[config.mk]
export PLATFORM = asap7
export DESIGN_NAME = tdm_demultiplexer_1to8_flat
export DESIGN_NICKNAME = d
export VERILOG_FILES = /design/src/rtl/tdm_demultiplexer_1to8_if.sv /design/src/rtl/tdm_demultiplexer_1to8.sv /design/src/flat_wrapper.sv
export SDC_FILE = /design/constraint.sdc
export NUM_CORES = 1
export LEC_CHECK = 0
export BUFFER_PORTS_ARGS = -buffer_cell BUFx2_ASAP7_75t_R
export CAP_MARGIN = 10
export CORE_MARGIN = 1.5
export CORE_UTILIZATION = 56
export CORNER = WC
export CTS_CLUSTER_DIAMETER = 30
export CTS_CLUSTER_SIZE = 40
export DETAILED_ROUTE_END_ITERATION = 8
export GPL_TIMING_DRIVEN = 0
export PLACE_DENSITY = 0.83
export SYNTH_ARGS = -nofsm -noshare
export SYNTH_HDL_FRONTEND = slang
export SYNTH_SLANG_ARGS = --single-unit
[constraint.sdc]
# times in ps, capacitances in fF
create_clock -name Clk -period 520 [get_ports Clk]
set_input_delay 26 -clock Clk [delete_from_list [all_inputs] [get_ports Clk]]
set_output_delay 26 -clock Clk [all_outputs]
set_load 5 [all_outputs]
[src/rtl/tdm_demultiplexer_1to8_if.sv]
// Link bundle between the 8-slot TDM multiplexer side and the 1-to-8 demultiplexer.
// TDM_DEMUX_FRAME_COUNT_EN adds the FrameCount/ErrCount status counters.
interface tdm_demultiplexer_1to8_if #(
  parameter int WIDTH = 1
);
  logic [WIDTH-1:0] D;
  logic             Valid;
  logic             Sync;
  logic [WIDTH-1:0] Y0, Y1, Y2, Y3, Y4, Y5, Y6, Y7;
  logic [2:0]       S;
  logic             FrameValid;
  logic             Locked;
  logic             SyncErr;
`ifdef TDM_DEMUX_FRAME_COUNT_EN
  logic [7:0]       FrameCount;
  logic [7:0]       ErrCount;
`endif

  modport master (
    output D, Valid, Sync,
    input  Y0, Y1, Y2, Y3, Y4, Y5, Y6, Y7, S, FrameValid, Locked, SyncErr
`ifdef TDM_DEMUX_FRAME_COUNT_EN
    , input FrameCount, ErrCount
`endif
  );

  modport slave (
    input  D, Valid, Sync,
    output Y0, Y1, Y2, Y3, Y4, Y5, Y6, Y7, S, FrameValid, Locked, SyncErr
`ifdef TDM_DEMUX_FRAME_COUNT_EN
    , output FrameCount, ErrCount
`endif
  );
endinterface

[src/rtl/tdm_demultiplexer_1to8.sv]
// 1-to-8 TDM demultiplexer: slot shadows, atomic frame publish, hunt/lock alignment.
// TDM_DEMUX_FRAME_COUNT_EN adds a wrapping frame counter and a saturating sync-error counter.
//
// state  | meaning
// HUNT   | not aligned; waiting for a Valid sample with Sync
// LOCKED | aligned; S is the slot the next sample lands in
module tdm_demultiplexer_1to8 #(
  parameter int WIDTH = 1
) (
  input  logic                   Clk,
  input  logic                   Rst,
  tdm_demultiplexer_1to8_if.slave bus
);

  typedef enum logic {HUNT = 1'b0, LOCKED = 1'b1} state_t;

  state_t           state_q, state_d;
  logic [2:0]       s_q, s_d;
  logic [2:0]       wr_idx;
  logic             take, publish, err;
  logic             fv_q, err_q;
  logic [WIDTH-1:0] shadow_q [7];
  logic [WIDTH-1:0] y_q [8];

  always_ff @(posedge Clk) begin
    if (Rst) state_q <= HUNT;
    else     state_q <= state_d;
  end

  always_comb begin
    state_d = state_q;
    if (bus.Valid) begin
      case (state_q)
        HUNT:    if (bus.Sync) state_d = LOCKED;
        LOCKED:  if (!bus.Sync && s_q == 3'd0) state_d = HUNT;
        default: state_d = HUNT;
      endcase
    end
  end

  // Slot 7 is never shadowed: it goes straight to Y on the publish edge.
  always_comb begin
    take    = 1'b0;
    wr_idx  = 3'd0;
    publish = 1'b0;
    err     = 1'b0;
    s_d     = s_q;
    if (bus.Valid) begin
      if (bus.Sync) begin
        take = 1'b1;
        s_d  = 3'd1;
        err  = (state_q == LOCKED) && (s_q != 3'd0);
      end else if (state_q == LOCKED) begin
        if (s_q == 3'd0) begin
          err = 1'b1;
        end else if (s_q == 3'd7) begin
          publish = 1'b1;
          s_d     = 3'd0;
        end else begin
          take   = 1'b1;
          wr_idx = s_q;
          s_d    = s_q + 3'd1;
        end
      end
    end
  end

  always_ff @(posedge Clk) begin
    if (Rst) begin
      s_q   <= 3'd0;
      fv_q  <= 1'b0;
      err_q <= 1'b0;
      for (int i = 0; i < 7; i++) shadow_q[i] <= '0;
      for (int i = 0; i < 8; i++) y_q[i] <= '0;
    end else begin
      s_q   <= s_d;
      fv_q  <= publish;
      err_q <= err;
      for (int i = 0; i < 7; i++)
        if (take && wr_idx == 3'(i)) shadow_q[i] <= bus.D;
      if (publish) begin
        for (int i = 0; i < 7; i++) y_q[i] <= shadow_q[i];
        y_q[7] <= bus.D;
      end
    end
  end

`ifdef TDM_DEMUX_FRAME_COUNT_EN
  logic [7:0] frame_cnt_q, err_cnt_q;

  always_ff @(posedge Clk) begin
    if (Rst) begin
      frame_cnt_q <= 8'd0;
      err_cnt_q   <= 8'd0;
    end else begin
      if (publish) frame_cnt_q <= frame_cnt_q + 8'd1;
      if (err && err_cnt_q != 8'hFF) err_cnt_q <= err_cnt_q + 8'd1;
    end
  end

  assign bus.FrameCount = frame_cnt_q;
  assign bus.ErrCount   = err_cnt_q;
`endif

  assign bus.Y0         = y_q[0];
  assign bus.Y1         = y_q[1];
  assign bus.Y2         = y_q[2];
  assign bus.Y3         = y_q[3];
  assign bus.Y4         = y_q[4];
  assign bus.Y5         = y_q[5];
  assign bus.Y6         = y_q[6];
  assign bus.Y7         = y_q[7];
  assign bus.S          = s_q;
  assign bus.FrameValid = fv_q;
  assign bus.Locked     = (state_q == LOCKED);
  assign bus.SyncErr    = err_q;

endmodule

[src/flat_wrapper.sv]
// flat-port wrapper written by rule: the top's interface ports become plain ports
module tdm_demultiplexer_1to8_flat 
#(
  parameter int WIDTH = 1
)
  (Clk, Rst, bus_D, bus_Valid, bus_Sync, bus_Y0, bus_Y1, bus_Y2, bus_Y3, bus_Y4, bus_Y5, bus_Y6, bus_Y7, bus_S, bus_FrameValid, bus_Locked, bus_SyncErr);
  tdm_demultiplexer_1to8_if #(.WIDTH(WIDTH)) bus_i ();
  input  logic Clk;
  input  logic Rst;
  input wire logic [$bits(bus_i.D)-1:0] bus_D;
  input wire logic [$bits(bus_i.Valid)-1:0] bus_Valid;
  input wire logic [$bits(bus_i.Sync)-1:0] bus_Sync;
  output wire logic [$bits(bus_i.Y0)-1:0] bus_Y0;
  output wire logic [$bits(bus_i.Y1)-1:0] bus_Y1;
  output wire logic [$bits(bus_i.Y2)-1:0] bus_Y2;
  output wire logic [$bits(bus_i.Y3)-1:0] bus_Y3;
  output wire logic [$bits(bus_i.Y4)-1:0] bus_Y4;
  output wire logic [$bits(bus_i.Y5)-1:0] bus_Y5;
  output wire logic [$bits(bus_i.Y6)-1:0] bus_Y6;
  output wire logic [$bits(bus_i.Y7)-1:0] bus_Y7;
  output wire logic [$bits(bus_i.S)-1:0] bus_S;
  output wire logic [$bits(bus_i.FrameValid)-1:0] bus_FrameValid;
  output wire logic [$bits(bus_i.Locked)-1:0] bus_Locked;
  output wire logic [$bits(bus_i.SyncErr)-1:0] bus_SyncErr;
  assign bus_i.D = bus_D;
  assign bus_i.Valid = bus_Valid;
  assign bus_i.Sync = bus_Sync;
  assign bus_Y0 = bus_i.Y0;
  assign bus_Y1 = bus_i.Y1;
  assign bus_Y2 = bus_i.Y2;
  assign bus_Y3 = bus_i.Y3;
  assign bus_Y4 = bus_i.Y4;
  assign bus_Y5 = bus_i.Y5;
  assign bus_Y6 = bus_i.Y6;
  assign bus_Y7 = bus_i.Y7;
  assign bus_S = bus_i.S;
  assign bus_FrameValid = bus_i.FrameValid;
  assign bus_Locked = bus_i.Locked;
  assign bus_SyncErr = bus_i.SyncErr;
  tdm_demultiplexer_1to8 #(.WIDTH(WIDTH)) u_core (.Clk(Clk), .Rst(Rst), .bus(bus_i));
endmodule
Word level (Yosys, flattened, before mapping). Memories as Yosys holds them, arrays and structs flattened. Index checks and enable logic that the tools add are counted. W data, S select, Z words.

Reduce and logical (&&, ||, !) cells: 16. Divide/modulo/power cells: 0. Bitwise logic cells: 17. Shifts and indexed selects: 0. Muxes and demuxes: 66. Add/subtract/negate cells: 1. Equality and inequality tests: 8. Order comparisons: 0. Multiply operators: 0.

Operators by type and width (count): $mux W1 (56); $mux W3 (9); $or A1 B1 Y1 (15); $eq A3 B3 Y1 const B (4); $logic_and A1 B1 Y1 (9); $eq A3 B2 Y1 const B (2); $logic_not A3 Y1 (2); $add A3 B1 Y3 const B (1); $eq A3 B1 Y1 const B (1); $reduce_and A3 Y1 (1); $reduce_bool A3 Y1 (1); $ne A2 B2 Y1 const B (1); $not A1 Y1 (2); $pmux W1 S2 (1); $reduce_bool A2 Y1 (1); $reduce_or A2 Y1 (1); $logic_not A1 Y1 (1).

Input port bits: 5. Register bits: 6. Word-level logic and storage cells: 114. Output and inout port bits: 14. Bits in latches: 0. Memories: 2. RAM bits: 15. Memory bits (read-only): 0.

Memories: u_core.y_q (depth 8, bits a word 1, rd ports 8, clocked after memory_dff 0, write ports 8, RTL line tdm_demultiplexer_1to8.sv:23) `logic [WIDTH-1:0] y_q [8];`; u_core.shadow_q (depth 7, bits a word 1, rd ports 7, clocked after memory_dff 0, write ports 7, RTL line tdm_demultiplexer_1to8.sv:22) `logic [WIDTH-1:0] shadow_q [7];`.

Longest topological paths before layout.
Depth after elaboration: 12. Gate-level depth with buffers: 8. Depth with buffers taken out: 4.

Worst setup path after synthesis. No wires, ideal clock.

Kind: register to register. From: reg u_core.s_q[2], in the netlist u_core.bus.S[2]. To: mem u_core.y_q[7][0], in the netlist u_core.y_q[0][7]. Buffers on the path: 4. Clock period less this slack: 391.9 ps. Slack: 128.1 ps. Data required time: 493.2 ps. Arrival time: 365.1 ps. Cell stages (with the launch flop): 9. Library setup time: 26.8 ps. Path through: DFFHQNx1 -> BUFx6f -> OR3x1 -> OR4x1 -> BUFx6f -> BUFx12f -> NAND2x1 -> OA211x2 -> BUFx6f.

RTL lines: from (decl) (RTL line tdm_demultiplexer_1to8.sv:18) `logic [2:0] s_q, s_d;`; from (signal assigned) (RTL line tdm_demultiplexer_1to8.sv:70) `s_q <= 3'd0;`; from (signal assigned) (RTL line tdm_demultiplexer_1to8.sv:76) `s_q <= s_d;`; to (decl) (RTL line tdm_demultiplexer_1to8.sv:23).

==> flow_metrics.py <==
metrics = {
    "power": {
        "power.internal_uw": 46.7,
        "power_switching_share_pct": 25.0,
        "power_frac_comb_pct": 11.9,
        "power.density_cell_area_nw_per_um2": 3140,
        "seqPwrFrac_pct": 60.9,
        "clockPowerShare_pct": 27.2,
        "leakagePower_uw": 0.307,
        "switching_power_uw": 15.6,
        "irDropWorstVdd_v": 0.00190,
        "power_uw": 62.6,
    },
    "clock_tree": {
        "clock-root-buffer": "BUFx2",
        "h-tree-depth": 1,
        "numCtsBuffers": 3,
        "cts_resized": 0,
        "cts_sinks": 21,
        "clk_path_buf_depth": 2,
        "cts_tree": "done",
        "cts.reportedPaths.clkPinSlew_ps": 52,
        "clk_latency_ps": 69,
    },
    "timing": {
        "rsz0062_at_grt": "false",
        "fin_crit_sh_pct": 79.4,
        "timing_hold_violations_final": 0,
        "relSlewSlack_pct": 70.3,
        "slew_violations": 0,
        "clock_skew_ps": 7.24,
        "fmax_ghz": 2.42,
        "worstMarginPinSlew_ps": 95.0,
        "finalCriticalPeriod_ps": 413,
        "fin_setup_tns_ps": 0,
        "setup_violations": 0,
    },
    "worst_setup_path": {
        "path_max_fanout": 10,
        "path_cells": "BUFx6f > OR3x1 > OR4x1 > BUFx6f > BUFx12f > NAND2x1 > OA211x2 > BUFx6f",
        "worstPathRequired_ps": 573,
        "max_stage_delay_ps": 90,
        "endpoint_kind": "register",
        "path_buf_inv": 4,
        "cp_slowest_cell": "DFFHQNx1",
        "reg2reg_depth": 8,
        "startpoint_type": "register",
        "cp_top_family": "buffers and inverters",
        "worst_path_most_repeated_cell": "BUFx6f",
        "crit_cells": 8,
        "crit_arrival_ps": 466,
        "r2r_slack_ps": 107,
        "critPathKind": "reg2reg",
    },
    "cells_and_area": {
        "drive_gt1_share_pct": 41.9,
        "n_fill_cell": 169,
        "regArea_sq_um": 6.12,
        "antenna_cells": 0,
        "finalNetCount": 166,
        "syn_to_final_growth_pct": 16.2,
        "fin_cells": 200,
        "multiInputGateArea_sq_um": 7.49,
        "post-route-util_pct": 67.0,
    },
    "place": {
        "place_inst": 195,
        "port_buffers": 17,
        "hpwl_microns": 205,
        "place.gp.congestion": 0.465,
    },
    "worst_hold_path": {
        "hold_class": "in2reg",
        "min_path_cells": 3,
    },
    "routing": {
        "wl_per_cell_microns": 1.32,
        "drt-total-wl_microns": 264,
        "drtPass1Iterations": 2,
        "drt_iter0_markers": 47,
        "ant_nets": 0,
        "vias": 1182,
        "vias_per_cell": 5.91,
        "drc_errors": 0,
    },
    "die": {
        "core_area_sq_um": 29.7,
        "die_area_sq_um": 72.8,
        "dieHeight_microns": 8.53,
        "floorplan.initialDensity_pct": 57.6,
        "die_x_microns": 8.53,
        "row_count": 20,
        "io_pins": 19,
    },
    "yosys": {
        "synth-seq-area-share_pct": 35.7,
        "yosys.area.top_type": "DFFHQNx1",
        "syn_inst": 138,
        "yosys-top-cells-count": "INVx1 (22), DFFHQNx1 (21), NAND2x1 (16), OA211x2 (14)",
        "synth_warnings": 1,
        "avgSynthCellArea_sq_um": 0.124,
        "ys_ff_latch": 21,
        "syn_area_sq_um": 17.1,
        "yosysTopAreaCellShare_pct": 35.7,
        "synthArstFlopShare_pct": 0,
        "syn_nets": 143,
        "yosysMostFrequentCell": "INVx1",
        "yosysUniqueCellTypes": 22,
        "synth_ff_type": "DFFHQNx1",
        "synthTopCellsByArea": "DFFHQNx1 (36%), OA211x2 (9.5%), BUFx6f (8.5%)",
    },
    "grt": {
        "grt.total_usage_pct": 4.89,
        "globalRouteOverflowTotal": 0,
        "first_global_vias": 1125,
        "grt_pass1_wl_microns": 455,
        "grt_max_degree": 12,
    },
    "outcome": {
        "status": "finished, final reports clean",
    },
    "flow_run": {
        "max_cap_violations": 0,
    },
}
-- cells in the final DEF (no fill, tap or decap), types with 3 or more instances in the layout --
cell type  netlist  routed
DFFHQNx1        21      21
AND2x2           5       5
OA211x2         14      14
BUFx6f          10      10
BUFx2           10      32
NOR2x1           5       5
OR3x1            5       5
AND5x1           3       3
INVx1           22      22
OR4x1            3       3
OR5x1            4       4
NAND2x1         16      16
AO21x1           6       6
-- worst paths after layout --
path | startpoint | endpoint
setup / recovery | u_core.bus.S[2] | u_core.y_q[0][7]
hold / removal | bus_Valid | u_core.bus.Locked
setup reg to reg | u_core.bus.S[2] | u_core.y_q[0][7]
hold reg to reg | u_core.shadow_q[1] | u_core.shadow_q[1]
-- cell type report --
type | count | area share (%)
Tap cell | 40 | 5.86
Sequential cell | 21 | 30.7
Buffer | 21 | 12.3
Timing Repair Buffer | 18 | 6.59
Multi-Input combinational cell | 72 | 37.6
Inverter | 24 | 5.42
Clock buffer | 4 | 1.46
-- state kept, by name, summed over array words and instances (netlist names) --
signal and cells:
u_core.y_q 8, u_core.shadow_q 7, u_core.bus.S 3, u_core.bus.FrameValid 1, u_core.bus.Locked 1, u_core.bus.SyncErr 1
-- cell families (layout without fill, tap and decap cells) --
| family | after synthesis | in the layout | synth area share (%) |
|---|---|---|---|
| compound gates | 26 | 26 | 17.5 |
| flops | 21 | 21 | 35.7 |
| buf+inv | 45 | 67 | 20.6 |
| simple gates | 46 | 46 | 26.2 |
-- metal layers --
metal	GRT usage [%]	routed length, microns	vias to the layer above
M7	0	0	-
M6	0	0	0
M5	2.02	11	0
M4	1.69	22	14
M3	9.65	129	50
M2	10.5	100	626
M1	-	-	492
-- worst min-delay path: stages --
cell    delay, ps
BUFx2          28
OA21x2         35
NOR2x1         12
-- timing repair --
item / 4_1_cts / 5_1_grt
setup endpoints to repair: 0 / 0
setup buffers: 0 / 0
endpoints found under the hold margin: 4 / 0
hold buffers: 1 / 0
-- per-stage QoR --
stage                     instance area (sq um)  setup slack (ps)  hold WS, ps
after floorplan                            17.1               128         47.8
after global placement                     19.6               116         75.2
after detailed placement                   19.6               115         76.7
after CTS                                  19.9               106         1.72
after global routing                       19.9              97.4         2.34
final                                      19.9               107         4.67
-- power groups by stage --
stage               logic [uW]  registers, uW  clock network, uW
floorplan                 5.74           39.7                  0
global placement          7.25           39.8                  0
detailed placement        7.35           39.8                  0
CTS                       7.45           38.1               17.6
global route              7.82           38.2               18.7
finish                    7.45           38.1               17.0
(Power assumes the default switching activity.)
